## src/rtl/seq_shifter.sv

```systemverilog
// Multi-cycle shift/rotate unit: shifts a latched operand by up to STEP bits per clock
// (SLL, SRL, SRA, ROL) under a start/busy/done handshake.
module seq_shifter #(
  parameter  int N    = 32,
  parameter  int STEP = 4,
  localparam int SHW  = $clog2(N)
) (
  input  logic           clk,
  input  logic           rst,
  input  logic           start,
  input  logic [1:0]     mode,
  input  logic [SHW-1:0] shamt,
  input  logic [N-1:0]   din,
  output logic           busy,
  output logic           done,
  output logic [N-1:0]   dout
);

  localparam int REMW = SHW + 1;
  localparam int KW   = $clog2(STEP) + 1;

  localparam logic [1:0] MODE_SLL = 2'b00;
  localparam logic [1:0] MODE_SRL = 2'b01;
  localparam logic [1:0] MODE_SRA = 2'b10;

  typedef enum logic [1:0] {
    S_IDLE  = 2'd0,
    S_SHIFT = 2'd1,
    S_DONE  = 2'd2
  } state_t;

  state_t          r_state;
  logic [N-1:0]    r_work;
  logic [1:0]      r_mode;
  logic [REMW-1:0] r_rem;
  logic            r_busy;
  logic            r_done;
  logic [N-1:0]    r_dout;

  logic [KW-1:0]         w_k;
  logic [STEP:0][N-1:0]  w_cand;
  logic [N-1:0]          w_next;
  logic [REMW-1:0]       w_rem_next;

  // Only amounts 0..STEP are ever applied in one clock, so build just those candidates.
  genvar gi;
  generate
    for (gi = 0; gi <= STEP; gi++) begin : g_cand
      if (gi == 0) begin : g_zero
        assign w_cand[gi] = r_work;
      end else begin : g_shift
        assign w_cand[gi] =
          (r_mode == MODE_SLL) ? (r_work << gi) :
          (r_mode == MODE_SRL) ? (r_work >> gi) :
          (r_mode == MODE_SRA) ? $unsigned($signed(r_work) >>> gi) :
                                 ((r_work << gi) | (r_work >> (N - gi)));
      end
    end
  endgenerate

  assign w_k        = (r_rem >= REMW'(STEP)) ? KW'(STEP) : KW'(r_rem);
  assign w_next     = w_cand[w_k];
  assign w_rem_next = r_rem - REMW'(w_k);

  always_ff @(posedge clk or posedge rst) begin
    if (rst) begin
      r_state <= S_IDLE;
      r_work  <= '0;
      r_mode  <= '0;
      r_rem   <= '0;
      r_busy  <= 1'b0;
      r_done  <= 1'b0;
      r_dout  <= '0;
    end else begin
      case (r_state)
        S_IDLE: begin
          r_done <= 1'b0;
          if (start) begin
            r_work <= din;
            r_mode <= mode;
            r_rem  <= {1'b0, shamt};
            r_busy <= 1'b1;
            if (shamt == '0) begin
              r_dout  <= din;
              r_done  <= 1'b1;
              r_state <= S_DONE;
            end else begin
              r_state <= S_SHIFT;
            end
          end
        end
        S_SHIFT: begin
          r_work <= w_next;
          r_rem  <= w_rem_next;
          if (w_rem_next == '0) begin
            r_dout  <= w_next;
            r_done  <= 1'b1;
            r_state <= S_DONE;
          end
        end
        S_DONE: begin
          r_busy  <= 1'b0;
          r_done  <= 1'b0;
          r_state <= S_IDLE;
        end
        default: begin
          r_busy  <= 1'b0;
          r_done  <= 1'b0;
          r_state <= S_IDLE;
        end
      endcase
    end
  end

  assign busy = r_busy;
  assign done = r_done;
  assign dout = r_dout;

endmodule

```

## config.mk

```make
export PLATFORM = asap7
export DESIGN_NAME = seq_shifter
export DESIGN_NICKNAME = d
export VERILOG_FILES = /design/src/rtl/seq_shifter.sv
export SDC_FILE = /design/constraint.sdc
export NUM_CORES = 1
export LEC_CHECK = 0
export ABC_CLOCK_PERIOD_IN_PS = 880
export BUFFER_PORTS_ARGS = -buffer_cell BUFx4_ASAP7_75t_R
export CAP_MARGIN = 20
export CORE_UTILIZATION = 27
export CORNER = WC
export CTS_CLUSTER_SIZE = 20
export DETAILED_ROUTE_END_ITERATION = 6
export GPL_TIMING_DRIVEN = 0
export PLACE_DENSITY = 0.46
export SYNTH_ARGS = -nofsm -noshare
export SYNTH_HDL_FRONTEND = slang
export SYNTH_SLANG_ARGS = --single-unit
```

## constraint.sdc

```tcl
# times in ps, capacitances in fF
create_clock -name clk -period 880 [get_ports clk]
set_input_delay 88 -clock clk [delete_from_list [all_inputs] [get_ports clk]]
set_output_delay 88 -clock clk [all_outputs]
set_load 0.5 [all_outputs]
```

## asap7_excerpts/config.mk

```make
# Some lines of asap7/config.mk
# The design's config.mk overrides what is set with ?=.
export DONT_USE_CELLS          = *x1p*_ASAP7* *xp*_ASAP7*
export DONT_USE_CELLS          += SDF* ICG*
export PLACE_DENSITY ?= 0.60
export MIN_ROUTING_LAYER       ?= M2
export MIN_CLK_ROUTING_LAYER   ?= M4
export MAX_ROUTING_LAYER       ?= M7
```

## asap7_excerpts/tech.lef

```lef
# Some lines of asap7/lef/asap7_tech_1x_201209.lef
LAYER M1
  TYPE ROUTING ;
  DIRECTION VERTICAL ;
  PITCH 0.036 ;
  WIDTH 0.018 ;
END M1
LAYER M2
  TYPE ROUTING ;
  DIRECTION HORIZONTAL ;
  WIDTH 0.018 ;
  PITCH 0.045 0.036 ;
END M2
LAYER M3
  TYPE ROUTING ;
  DIRECTION VERTICAL ;
  PITCH 0.036 ;
  WIDTH 0.018 ;
END M3
LAYER M4
  TYPE ROUTING ;
  DIRECTION HORIZONTAL ;
  PITCH 0.048 ;
  WIDTH 0.024 ;
END M4
LAYER M5
  TYPE ROUTING ;
  DIRECTION VERTICAL ;
  PITCH 0.048 ;
  WIDTH 0.024 ;
END M5
LAYER M6
  TYPE ROUTING ;
  DIRECTION HORIZONTAL ;
  PITCH 0.064 ;
  WIDTH 0.032 ;
END M6
LAYER M7
  TYPE ROUTING ;
  DIRECTION VERTICAL ;
  PITCH 0.064 ;
  WIDTH 0.032 ;
  TYPE ROUTING ;
  DIRECTION VERTICAL ;
END M7
# Some lines of asap7/lef/asap7sc7p5t_28_R_1x_220121a.lef
SITE asap7sc7p5t
  CLASS CORE ;
  SIZE 0.054 BY 0.270 ;
END asap7sc7p5t
```

## asap7_excerpts/setRC.tcl

```tcl
# Some lines of asap7/setRC.tcl
# Resistance in kohm and capacitance in fF, per um of wire. Final timing uses extracted values instead.
set_layer_rc -layer M2 -resistance 4.62311E-02 -capacitance 1.84542E-01
set_layer_rc -layer M3 -resistance 3.63251E-02 -capacitance 1.53955E-01
set_layer_rc -layer M4 -resistance 2.03083E-02 -capacitance 1.89434E-01
set_layer_rc -layer M5 -resistance 1.93005E-02 -capacitance 1.71593E-01
set_layer_rc -layer M6 -resistance 1.18619E-02 -capacitance 1.76146E-01
set_layer_rc -layer M7 -resistance 1.25311E-02 -capacitance 1.47030E-01
set_wire_rc -signal -resistance 3.23151E-02 -capacitance 1.73323E-01
set_wire_rc -clock -resistance 5.13971E-02 -capacitance 1.44549E-01
```

## asap7_excerpts/cells.lib

```liberty
/* An excerpt, not the whole library; the values are those that the flow read. It holds, for a
   selection of cell families, the type with the most total area after synthesis of the first run.
   It also covers part of the worst setup path after layout of the first run. Some of that path's
   arcs have their delay table, in full. Of an arc's conditions, only those that set its delay on
   the path are kept. Units and nominal conditions, the same in each file, are given once.
   Everything else is left out. */
/* asap7/lib/NLDM/asap7sc7p5t_AO_RVT_SS_nldm_211120.lib.gz */
library (asap7sc7p5t_AO_RVT_SS_nldm_211120) {
  delay_model : table_lookup;
  capacitive_load_unit (1,ff);
  leakage_power_unit : "1pW";
  time_unit : "1ps";
  voltage_unit : "1V";
  nom_temperature : 100;
  nom_voltage : 0.63;
  operating_conditions (PVT_0P63V_100C) {
    process : 1;
    temperature : 100;
    voltage : 0.63;
  }
  lu_table_template (delay_template_7x7_x1) {
    variable_1 : input_net_transition;
    variable_2 : total_output_net_capacitance;
  }
  cell (AO211x2_ASAP7_75t_R) {
    area : 0.23328;
    pin (Y) {
      direction : output;
      function : "(A1 * A2) + (B) + (C)";
      timing () {
        related_pin : "B";
        timing_sense : positive_unate;
        timing_type : combinational;
        when : "(A1 * !A2 * !C)";
        cell_rise (delay_template_7x7_x1) {
          index_1 ("5, 10, 20, 40, 80, 160, 320");
          index_2 ("1.44, 2.88, 5.76, 11.52, 23.04, 46.08, 92.16");
          values ( \
            "32.2187, 37.981, 48.0111, 66.9452, 104.023, 177.926, 325.481", \
            "33.8056, 39.5593, 49.6043, 68.4957, 105.604, 179.503, 327.062", \
            "37.3209, 43.0632, 53.1036, 71.9991, 109.115, 183.022, 330.575", \
            "44.8937, 50.6137, 60.6411, 79.5461, 116.683, 190.616, 338.183", \
            "57.9014, 63.7977, 73.9324, 92.84, 129.954, 203.877, 351.466", \
            "76.683, 83.0768, 93.463, 112.618, 149.751, 223.708, 371.27", \
            "104.696, 111.84, 123.066, 142.419, 179.573, 253.47, 401.344" \
          );
        }
      }
    }
    pin (A1) {
      direction : input;
      capacitance : 0.843544;
      rise_capacitance : 0.834482;
      fall_capacitance : 0.843544;
    }
    pin (A2) {
      direction : input;
      capacitance : 0.793978;
      rise_capacitance : 0.789468;
      fall_capacitance : 0.793978;
    }
    pin (B) {
      direction : input;
      capacitance : 0.768002;
      rise_capacitance : 0.759513;
      fall_capacitance : 0.768002;
    }
    pin (C) {
      direction : input;
      capacitance : 0.807729;
      rise_capacitance : 0.807729;
      fall_capacitance : 0.805662;
    }
  }
  cell (AO221x1_ASAP7_75t_R) {
    area : 0.1458;
    leakage_power () {
      value : 1552.65;
    }
    pin (Y) {
      direction : output;
      function : "(A1 * A2) + (B1 * B2) + (C)";
    }
    pin (A1) {
      direction : input;
      capacitance : 0.437155;
      rise_capacitance : 0.434319;
      fall_capacitance : 0.437155;
    }
    pin (A2) {
      direction : input;
      capacitance : 0.404668;
      rise_capacitance : 0.403759;
      fall_capacitance : 0.404668;
    }
    pin (B1) {
      direction : input;
      capacitance : 0.483656;
      rise_capacitance : 0.483545;
      fall_capacitance : 0.483656;
    }
    pin (B2) {
      direction : input;
      capacitance : 0.451061;
      rise_capacitance : 0.451061;
      fall_capacitance : 0.44697;
    }
    pin (C) {
      direction : input;
      capacitance : 0.447895;
      rise_capacitance : 0.443705;
      fall_capacitance : 0.447895;
    }
  }
}
/* asap7/lib/NLDM/asap7sc7p5t_INVBUF_RVT_SS_nldm_220122.lib.gz */
library (asap7sc7p5t_INVBUF_RVT_SS_nldm_211120) {
  lu_table_template (delay_template_7x7_x1) {
    variable_1 : input_net_transition;
    variable_2 : total_output_net_capacitance;
  }
  cell (BUFx2_ASAP7_75t_R) {
    area : 0.0729;
    pin (Y) {
      direction : output;
      function : "A";
      timing () {
        related_pin : "A";
        timing_sense : positive_unate;
        timing_type : combinational;
        cell_fall (delay_template_7x7_x1) {
          index_1 ("5, 10, 20, 40, 80, 160, 320");
          index_2 ("1.44, 2.88, 5.76, 11.52, 23.04, 46.08, 92.16");
          values ( \
            "27.6902, 32.3373, 40.2369, 54.6986, 82.7959, 138.678, 250.223", \
            "29.3422, 33.9744, 41.8852, 56.3616, 84.4575, 140.361, 251.908", \
            "32.9584, 37.607, 45.5072, 60.0092, 88.1342, 144.035, 255.588", \
            "39.9892, 44.6455, 52.5143, 66.8659, 94.9252, 150.788, 262.339", \
            "51.0861, 56.051, 64.2226, 78.8034, 106.827, 162.144, 273.686", \
            "65.5947, 71.0918, 79.6918, 94.6481, 122.853, 178.479, 288.892", \
            "84.2326, 90.3932, 99.7744, 115.247, 143.56, 199.475, 310.949" \
          );
        }
      }
    }
    pin (A) {
      direction : input;
      capacitance : 0.5065;
      rise_capacitance : 0.5065;
      fall_capacitance : 0.506375;
    }
  }
}
/* asap7/lib/NLDM/asap7sc7p5t_SEQ_RVT_SS_nldm_220123.lib */
library (asap7sc7p5t_SEQ_RVT_SS_nldm_220123) {
  cell (DFFASRHQNx1_ASAP7_75t_R) {
    area : 0.37908;
    leakage_power () {
      value : 4004.39;
    }
    pin (QN) {
      direction : output;
      function : "IQN";
    }
    pin (CLK) {
      direction : input;
      capacitance : 0.433982;
      rise_capacitance : 0.433982;
      fall_capacitance : 0.433396;
    }
    pin (D) {
      direction : input;
      capacitance : 0.527811;
      rise_capacitance : 0.527811;
      fall_capacitance : 0.521693;
    }
    pin (RESETN) {
      direction : input;
      capacitance : 0.704025;
      rise_capacitance : 0.704025;
      fall_capacitance : 0.701066;
    }
    pin (SETN) {
      direction : input;
      capacitance : 1.02641;
      rise_capacitance : 1.02641;
      fall_capacitance : 1.0259;
    }
    ff (IQN,IQNN) {
      clear : "!SETN";
      clocked_on : "CLK";
      next_state : "!D";
      preset : "!RESETN";
    }
  }
}
/* asap7/lib/NLDM/asap7sc7p5t_SIMPLE_RVT_SS_nldm_211120.lib.gz */
library (asap7sc7p5t_SIMPLE_RVT_SS_nldm_211120) {
  lu_table_template (delay_template_7x7_x1) {
    variable_1 : input_net_transition;
    variable_2 : total_output_net_capacitance;
  }
  cell (AND2x2_ASAP7_75t_R) {
    area : 0.08748;
    leakage_power () {
      value : 2258.46;
    }
    pin (Y) {
      direction : output;
      function : "(A * B)";
    }
    pin (A) {
      direction : input;
      capacitance : 0.447496;
      rise_capacitance : 0.447496;
      fall_capacitance : 0.437154;
    }
    pin (B) {
      direction : input;
      capacitance : 0.490388;
      rise_capacitance : 0.489888;
      fall_capacitance : 0.490388;
    }
  }
  cell (AND4x1_ASAP7_75t_R) {
    area : 0.10206;
    pin (Y) {
      direction : output;
      function : "(A * B * C * D)";
      timing () {
        related_pin : "D";
        timing_sense : positive_unate;
        timing_type : combinational;
        cell_rise (delay_template_7x7_x1) {
          index_1 ("5, 10, 20, 40, 80, 160, 320");
          index_2 ("0.72, 1.44, 2.88, 5.76, 11.52, 23.04, 46.08");
          values ( \
            "43.3914, 49.9069, 60.9127, 80.4772, 117.769, 191.556, 338.79", \
            "44.5257, 51.027, 62.0362, 81.602, 118.901, 192.684, 339.922", \
            "46.4281, 52.9465, 63.9305, 83.499, 120.806, 194.587, 341.828", \
            "49.7909, 56.275, 67.2258, 86.797, 124.097, 197.876, 345.118", \
            "55.1889, 61.8948, 73.0476, 92.7274, 130.075, 203.869, 351.122", \
            "63.6365, 70.4757, 81.997, 101.987, 139.692, 213.554, 360.796", \
            "76.2122, 83.6439, 95.6035, 116.203, 154.206, 228.543, 376.109" \
          );
        }
      }
    }
    pin (A) {
      direction : input;
      capacitance : 0.553061;
      rise_capacitance : 0.552403;
      fall_capacitance : 0.553061;
    }
    pin (B) {
      direction : input;
      capacitance : 0.510941;
      rise_capacitance : 0.510941;
      fall_capacitance : 0.502132;
    }
    pin (C) {
      direction : input;
      capacitance : 0.507309;
      rise_capacitance : 0.507309;
      fall_capacitance : 0.496968;
    }
    pin (D) {
      direction : input;
      capacitance : 0.526481;
      rise_capacitance : 0.526481;
      fall_capacitance : 0.514802;
    }
  }
}
```

# The excerpt's cells in the synthesized netlist of the first run

Cells by type:

| cell                          | number | area of all instances (µm²) |
|---|---|---|
| DFFASRHQNx1                   | 76     | 28.810 |
| AO221x1                       | 61     | 8.894 |
| AND2x2                        | 99     | 8.661 |
| BUFx2                         | 45     | 3.280 |
| AND4x1                        | 5      | 0.510 |
| AO211x2                       | 2      | 0.467 |
| types not in the excerpt (31) | 423    | 40.197 |
| total                         | 711    | 90.819 |

# Cell delays on the worst setup path of the routed design of the first run

Loads are pin plus wire capacitance. Wire resistance can move a delay away from a plain table lookup.

Path kind: flip-flop to flip-flop
Clock arrival at the launching flip-flop: 98.2 ps

Arc by arc:

| cell        | pins    | transitions | wire delay to the input (ps) | input slew (ps) | fanout | load (fF) | arc delay (ps) |
|---|---|---|---|---|---|---|---|
| DFFASRHQNx1 | CLK->QN | rise->rise  | 0.0                          | 37.8            | 5      | 3.69      | 114.8 |
| INVx1       | A->Y    | rise->fall  | 0.5                          | 74.9            | 3      | 2.41      | 38.6 |
| AO21x1      | B->Y    | fall->fall  | 0.1                          | 42.6            | 1      | 0.52      | 38.8 |
| BUFx2       | A->Y    | fall->fall  | 0.0                          | 13.6            | 10     | 9.40      | 51.6 |
| OR3x1       | A->Y    | fall->fall  | 0.8                          | 56.9            | 5      | 7.62      | 91.1 |
| INVx2       | A->Y    | fall->rise  | 1.8                          | 91.4            | 6      | 4.00      | 42.2 |
| BUFx3       | A->Y    | rise->rise  | 0.2                          | 53.3            | 10     | 8.51      | 53.0 |
| AND4x1      | D->Y    | rise->rise  | 0.8                          | 49.0            | 1      | 0.97      | 53.2 |
| AO211x2     | B->Y    | rise->rise  | 0.1                          | 26.4            | 1      | 0.99      | 37.9 |

Data arrival time: 623.8 ps
Data required time: 951.9 ps
Slack: 328.1 ps

==> run summary, run 1 <==
Status -> finished clean
Final setup viols -> 0
Largest net degree at the start of global routing -> 36
Yosys top cell area share -> 0.317
Startpoint types -> flip-flop
Share of post-route cells with drive strength above 1 -> 0.356
Max VDD drop -> 2160 uV
Area Growth Syn to Fin -> 18.8%
CP Class -> reg -> reg
RSZ-0062 raised after global routing -> no
Die width -> 20.3 um
Die H -> 20.3 um
Layout net count -> 917
Cts hold-fix bufs -> 1
Main synth FF type -> DFFASRHQNx1
Avg WL per Cell -> 2.84 um
CP startpoint -> r_state[1]
Via density -> 7.74
Crit-path max FO -> 10
RR Startpoint -> r_state[1]
Post-CTS setup buffers -> 0
Worst-path clk slew -> 38 ps
CTS tree -> done
PwrDens -> 7930 nW/um2
Max capacitance violation total -> 0
Vias in the first global route -> 7,010
Cells after Synth -> 711
Cell area after synthesis -> 90.8 um2
Initial DRT Pass Iterations -> 4
Worst slew pin tran -> 119 ps
Synth top area cells -> DFFASRHQNx1 32%, AO221x1 9.8%, AND2x2 9.5%
Final Power -> 855 uW
Leak pwr -> 1.06 uW
Clock root buffer -> BUFx4
Port buffer count -> 75
DP HPWL -> 2130 um
Starting Density -> 0.274
Worst rel slew slack -> 0.627
Remaining DRCs -> 0
Clock sinks -> 76
Gates resized, CTS repair -> 0
Number of buffers created by CTS -> 9
# diodes -> 0
Crit. End Element -> flip-flop
CP Data Arrival Time -> 624 ps
Achievable Freq -> 1810 MHz
RD Place Congestion -> 0.575
Core Region -> 331 um2
#FFs+latches synth -> 76
Post-detailed-route count of antenna-violating nets -> 0
Commonest cells in the netlist -> 99 x AND2x2, 76 x DFFASRHQNx1, 71 x NAND2x1
Hold Vio Cnt, Final -> 0
Drt total wl -> 2880 um
Iter 0 DRT Violations -> 229
Seq/Total Area, Yosys -> 0.317
Clock Latency Late Sink -> 99 ps
HP Start -> shamt[3]
Most instantiated library cell after synthesis -> AND2x2
First-pass GRT wire length -> 4220 um
Fin. max-slew vios -> 0
H-tree depth -> 3
Die ar. -> 414 um2
Ports -> 76
Minimum clock period -> 552 ps
DR vias -> 7,844
Setup TNS -> 0 ps
Core Rows -> 67
Crit path required time -> 952 ps
Gr usage total -> 0.0837
Hold crit path type -> in -> reg
Average cell area after synthesis -> 0.128 um2
Post-synth ARST share -> 1.00
Final period util -> 0.627
Worst Skew -> 6.50 ps
Maximum buffer depth of the clock tree -> 2
Syn. warnings -> 1
Count of cell types in the netlist -> 37
GRT overflow -> 0
Yosys top cell by area -> DFFASRHQNx1
[cell usage in the layout (no fill, tap or decap), types with 4 or more instances in the layout]
master | netlist | routed
AND2x2 | 99 | 99
AND3x1 | 64 | 64
AND4x1 | 5 | 5
AO21x1 | 39 | 39
AO221x1 | 61 | 61
AO22x1 | 5 | 5
AO32x1 | 7 | 7
AO33x2 | 22 | 22
AOI21x1 | 5 | 5
BUFx2 | 45 | 47
BUFx3 | 9 | 9
BUFx4 | 0 | 84
BUFx6f | 6 | 6
DFFASRHQNx1 | 76 | 76
INVx1 | 54 | 53
INVx3 | 1 | 4
NAND2x1 | 71 | 71
NAND3x1 | 7 | 7
NOR2x1 | 46 | 46
OA211x2 | 12 | 12
OA21x2 | 12 | 12
OAI21x1 | 6 | 6
OR3x1 | 7 | 7
OR4x1 | 26 | 26
TIEHIx1 | 1 | 76
[sequential cells by signal, indices dropped and copies added (netlist names)]
name	cells
busy	1
done	1
dout	32
r_mode	2
r_rem	6
r_state	2
r_work	32
[kinds of logic after synthesis]
group                     share of synthesized area
AOI/OAI and AO/OA                             0.262
buffers and inverters                        0.0896
xor gates and xnor gates                    0.00369
DFF                                           0.317
other                                      0.000482
and+or+nand+nor                               0.328
[critical path, cell delays in order, from the launching register on]
cell         delay, ps
DFFASRHQNx1        115
INVx1               39
AO21x1              39
BUFx2               52
OR3x1               91
INVx2               42
BUFx3               53
AND4x1              53
AO211x2             38
[final timing paths]
check,slack [ps],end,cells past startpoint
setup / recovery,328,dout[2],8
hold / removal,29,r_rem[3],3
setup reg to reg,328,dout[2],8
hold reg to reg,88,dout[0],1
max in group asynchronous,764,dout[23],4
min in group asynchronous,30,r_rem[5],3
[stage by stage]
| stage | area, um2 | worst slack [ps] | util | std cells | hold slack, ps |
|---|---|---|---|---|---|
| 2_1_floorplan | 94.1 | 415 | - | 786 | 80.2 |
| 6_report | 108 | 328 | 0.326 | 1013 | 29.4 |
| 3_5_place_dp | 106 | 322 | 0.321 | 997 | 87.7 |
| 4_1_cts | 108 | 329 | 0.326 | 1013 | 23.8 |
| 5_1_grt | 108 | 310 | 0.326 | 1013 | 17.7 |
| 3_3_place_gp | 106 | 248 | 0.319 | 995 | 87.8 |
[per-layer routing]
| layer | share of wire | vias up | GRT usage | routed length, um |
|---|---|---|---|---|
| M1 | - | 2831 | - | - |
| M2 | 0.42 | 4493 | 0.204 | 1220 |
| M3 | 0.47 | 461 | 0.164 | 1370 |
| M4 | 0.078 | 59 | 0.0227 | 225 |
| M5 | 0.023 | 0 | 0.0173 | 67 |
| M6 | 0 | 0 | 0 | 0 |
| M7 | 0 | - | 0 | 0 |
[area by class of cell]
cell class | count | area, um2
Sequential cell | 76 | 28.8
Multi-Input combinational cell | 514 | 53.8
Clock buffer | 11 | 1.17
Inverter | 57 | 2.60
Buffer | 63 | 5.58
Fill cell | 1727 | 223
Tie cell | 76 | 3.32
Clock inverter | 4 | 0.306
Tap cell | 134 | 3.91
Timing Repair Buffer | 78 | 8.37
[where the power goes]
group	switching [uW]	internal [uW]	leakage, uW	total, uW
Combinational	334	288	0.860	624
Clock	30.0	19.8	0.0237	49.8
Sequential	38.8	143	0.180	182
Total	403	451	1.06	855
Note: power is estimated with default switching activity, not from simulation.
==> run 2: changes to the inputs <==
Settings changed: ABC_CLOCK_PERIOD_IN_PS 880 to 440, PLACE_DENSITY 0.46 to 0.47.
Clock period 880 ps to 440 ps, I/O delays scaled along.
==> run summary, run 2 (same netlist as run 1, synthesis figures left out) <==
Status -> complete, but fails checks
Violated checks -> setup timing
DR vias -> 8,222
Worst setup margin -> -36.8 ps
Remaining DRCs -> 0
Slowest-stage cell, CP -> DFFASRHQNx1
DP HPWL -> 2150 um
Gr usage total -> 0.0871
Post-detailed-route count of antenna-violating nets -> 0
Ports -> 76
H-tree depth -> 3
Startpoint types -> flip-flop
Worst Skew -> 7.83 ps
RR Startpoint -> r_rem[3]
HP Start -> din[28]
Hold crit path type -> in -> reg
First-pass GRT wire length -> 4390 um
GRT overflow -> 0
Die width -> 20.3 um
Clock Latency Late Sink -> 98 ps
Final core occ -> 0.364
Port buffer count -> 75
Cell family with most CP delay -> simple AND/OR/NAND/NOR gates
Most common library cell in the layout ignoring fill and taps -> AND2x2
RSZ-0062 raised after global routing -> yes
Drt total wl -> 3010 um
Via density -> 7.57
Worst rel slew slack -> 0.642
RD Place Congestion -> 0.582
Crit path required time -> 511 ps
Area Growth Syn to Fin -> 32.6%
Iter 0 DRT Violations -> 260
Fin. max-slew vios -> 0
Maximum buffer depth of the clock tree -> 2
Final period util -> 1.08
CP Class -> reg -> reg
CP Buf/Inv Count -> 2
Core Region -> 331 um2
Initial DRT Pass Iterations -> 4
Hold EP -> r_work[28]
Number of buffers created by CTS -> 9
Avg WL per Cell -> 2.77 um
Die ar. -> 414 um2
Crit-path max FO -> 6
Worst hold path cell count -> 3
Core Rows -> 67
Reg2Reg Depth -> 7
Minimum clock period -> 477 ps
CP Cell Sequence -> AND4x2, BUFx6f, BUFx12f, AND3x4, AND3x1, AO211x2, AO221x1
Layout net count -> 990
Final setup viols -> 63
Final instance area -> 120 um2
Max capacitance violation total -> 0
CTS tree -> done
R2r setup slk -> -37 ps
Starting Density -> 0.274
Most frequent cells in the layout -> 97 x AND2x2, 85 x BUFx4, 76 x DFFASRHQNx1, 76 x TIEHIx1, 72 x BUFx2
Clock sinks -> 76
Slowest cell delay on critical path -> 113 ps
Vias in the first global route -> 7,434
Crit. End Element -> flip-flop
Clock root buffer -> BUFx4
Achievable Freq -> 2100 MHz
Worst slew pin tran -> 115 ps
Post-Place Cells -> 997
CP Data Arrival Time -> 547 ps
Share of post-route cells with drive strength above 1 -> 0.451
Finished Layout Cells -> 1,086
FF-to-FF End -> dout[1]
# diodes -> 0
Worst-path clk slew -> 35 ps
Dpl cell area -> 107 um2
Hold Vio Cnt, Final -> 0
Largest net degree at the start of global routing -> 37
Die H -> 20.3 um
run 2: worst max-delay path by stage:
stage | start | to | slack (ps) | depth (start not counted)
final | r_rem[3] | dout[1] | -37 | 7
after CTS | r_mode[1] | r_work[15] | -34 | 8
after global routing | r_mode[1] | r_work[27] | -47 | 8
after detailed placement | r_rem[0] | dout[31] | -101 | 7
after global placement | rst | dout[23] | -144 | 2
after floorplan | r_rem[3] | r_work[12] | 0.4 | 6
run 2: layout make-up:
cell class | instances | area, um2
Inverter | 57 | 2.73
Tie cell | 76 | 3.32
Tap cell | 134 | 3.91
Clock buffer | 15 | 1.82
Timing Repair Buffer | 155 | 15.8
Fill cell | 1718 | 211
Sequential cell | 76 | 28.8
Buffer | 59 | 7.52
Multi-Input combinational cell | 514 | 56.5
run 2: what timing repair did:
action	in CTS	in global routing
hold buffers	5	0
setup buffers	60	6
gates resized for setup	95	36
cloned	5	3
endpoints found under the setup margin	64	65
endpoints found under the hold margin	13	0
pin swaps	80	17
run 2: worst register-to-register path, stage by stage, from the launching register on:
cell         delay (ps)
DFFASRHQNx1         113
AND4x2               93
BUFx6f               51
BUFx12f              33
AND3x4               43
AND3x1               38
AO211x2              39
AO221x1              41
run 2: stage by stage:
step                setup slack, ps  hold slack, ps  TNS (ps)
floorplan                     0.359            52.4         0
global placement               -144            89.4    -15035
detailed placement             -101            74.9     -4427
CTS                           -34.2            5.20     -1724
global route                  -46.7            2.22     -2332
finish                        -36.8            10.3     -1695
run 2: layer usage:
metal | wire [um] | share of wire | GRT usage
M4 | 249 | 0.083 | 0.0220
M7 | 0 | 0 | 0
M6 | 0 | 0 | 0
M5 | 52 | 0.017 | 0.0138
M2 | 1260 | 0.42 | 0.212
M3 | 1450 | 0.48 | 0.175
Power of run 2 is not shown: default switching activity piles up to over one toggle a cycle in this logic, so the estimate is an artifact.
==> run 3: changes to the inputs <==
--- a/config.mk
+++ b/config.mk
@@ -10,3 +10,3 @@
 export CAP_MARGIN = 20
-export CORE_UTILIZATION = 27
+export CORE_UTILIZATION = 54
 export CORNER = WC
@@ -15,3 +15,3 @@
 export GPL_TIMING_DRIVEN = 0
-export PLACE_DENSITY = 0.47
+export PLACE_DENSITY = 0.8
 export SYNTH_ARGS = -nofsm -noshare
--- a/constraint.sdc
+++ b/constraint.sdc
@@ -4,2 +4,2 @@
 set_output_delay 44 -clock clk [all_outputs]
-set_load 0.5 [all_outputs]
+set_load 10 [all_outputs]
==> run summary, run 3 (same netlist as run 1, synthesis figures left out) <==
PwrDens -> 17,400 nW/um2
Hold EP -> r_work[28]
Status -> complete, but fails checks
Most common library cell in the layout ignoring fill and taps -> AND2x2
Crit. End Element -> flip-flop
CP Depth -> 9
Core Region -> 164 um2
R2r setup slk -> -37 ps
Fin. max-slew vios -> 0
First-pass GRT wire length -> 3870 um
Vias in the first global route -> 7,537
Hold crit path type -> in -> reg
Setup TNS -> -1561 ps
Layout net count -> 958
CP Cell Sequence -> BUFx3, NAND3x2, OA211x2, OR3x2, INVx4, BUFx6f, BUFx6f, AND3x1, AO221x1
Area Growth Syn to Fin -> 25.3%
Final period util -> 1.08
Worst-path clk slew -> 39 ps
Routed wl M4 -> 367 um
Leak pwr -> 1.23 uW
CP Buf/Inv Count -> 4
Avg WL per Cell -> 2.49 um
Worst hold path cell count -> 3
Starting Density -> 0.555
Achievable Freq -> 2100 MHz
Most frequent cells in the layout -> 95 x AND2x2, 84 x BUFx4, 76 x DFFASRHQNx1, 76 x TIEHIx1, 63 x NAND2x1
M3 WL -> 1250 um
Gr usage total -> 0.133
Crit-path max FO -> 8
Worst setup margin -> -36.7 ps
Number of buffers created by CTS -> 9
Post-detailed-route count of antenna-violating nets -> 0
Final Power -> 1980 uW
Final setup viols -> 60
Number of fill cells -> 875
Clock root buffer -> BUFx4
CTS tree -> done
CP Class -> reg -> reg
DR vias -> 8,331
Reg2Reg Depth -> 9
Largest net degree at the start of global routing -> 40
Iter 0 DRT Violations -> 313
Hold Vio Cnt, Final -> 0
Initial DRT Pass Iterations -> 4
GRT overflow -> 0
Cell family with most CP delay -> buffers and inverters
Core Rows -> 47
Max capacitance violation total -> 0
Slowest cell delay on critical path -> 100 ps
Max VDD drop -> 5440 uV
Dpl ws -> -79.5 ps
Via density -> 8.21
Startpoint types -> flip-flop
Area of the multi-input gates -> 55.2 um2
Worst rel slew slack -> 0.682
FF-to-FF End -> dout[29]
Crit path required time -> 508 ps
# diodes -> 0
Worst slew pin tran -> 102 ps
Share of post-route cells with drive strength above 1 -> 0.406
RR Startpoint -> r_rem[3]
Remaining DRCs -> 0
Port buffer count -> 75
Worst Skew -> 7.38 ps
H-tree depth -> 3
Clock Latency Late Sink -> 97 ps
Crit-path most repeated cell -> BUFx6f
HP Start -> din[28]
Clock sinks -> 76
Violated checks -> setup timing
Maximum buffer depth of the clock tree -> 2
Die H -> 15.0 um
Wire length on M2 -> 809 um
Drt total wl -> 2530 um
Die width -> 15.0 um
FF/Latch Area -> 28.8 um2
Ports -> 76
CP startpoint -> r_rem[3]
RSZ-0062 raised after global routing -> yes
DP HPWL -> 1830 um
Minimum clock period -> 477 ps
Slowest-stage cell, CP -> DFFASRHQNx1
Die ar. -> 224 um2
RD Place Congestion -> 0.621
CP Data Arrival Time -> 545 ps
[run 3: cell types whose count changed in the layout (fill, tap and decap cells not counted), sizes merged]
cell  previous run  this run
BUF            229       195
INV             57        60
[run 3: worst max-delay path by stage]
stage / endpoint
4_1_cts: r_work[10]
5_1_grt: dout[29]
2_1_floorplan: r_work[12]
6_report: dout[29]
3_3_place_gp: dout[31]
3_5_place_dp: dout[5]
[run 3: layout make-up]
cell class,count,area share
Buffer,59,0.0582
Clock buffer,13,0.0133
Clock inverter,3,0.00205
Inverter,57,0.0237
Multi-Input combinational cell,514,0.485
Sequential cell,76,0.253
Tap cell,94,0.0241
Tie cell,76,0.0292
Timing Repair Buffer,123,0.111
[run 3: where the power goes]
part	switching, uW	internal [uW]
registers	78.3	286
logic	826	679
clock network	58.2	50.7
total	962	1020
[run 3: tightest hold or removal path: stages]
cell	delay (ps)
BUFx4	34
AND3x1	22
AO221x1	31
[run 3: metrics by stage]
step | utilization | std cells | instance area [um2] | hold WS (ps)
detailed placement | 0.645 | 957 | 106 | 83.2
global route | 0.695 | 1015 | 114 | 2.48
floorplan | - | 786 | 94.5 | 52.4
finish | 0.695 | 1015 | 114 | 8.19
global placement | 0.641 | 955 | 105 | 84.0
CTS | 0.674 | 998 | 110 | 7.71
[run 3: per-layer routing]
metal	share of wire	track usage
M6	0.0028	0
M7	0	0
M5	0.037	0.0393
M4	0.15	0.0360
M2	0.32	0.297
M3	0.49	0.277
[run 3: repair_timing]
action	4_1_cts	5_1_grt
resized for setup	32	40
hold endpoints to repair	79	0
gates cloned	3	3
setup buffers	19	17
pin swaps	4	11
hold buffers	4	0
endpoints found under the setup margin	64	64
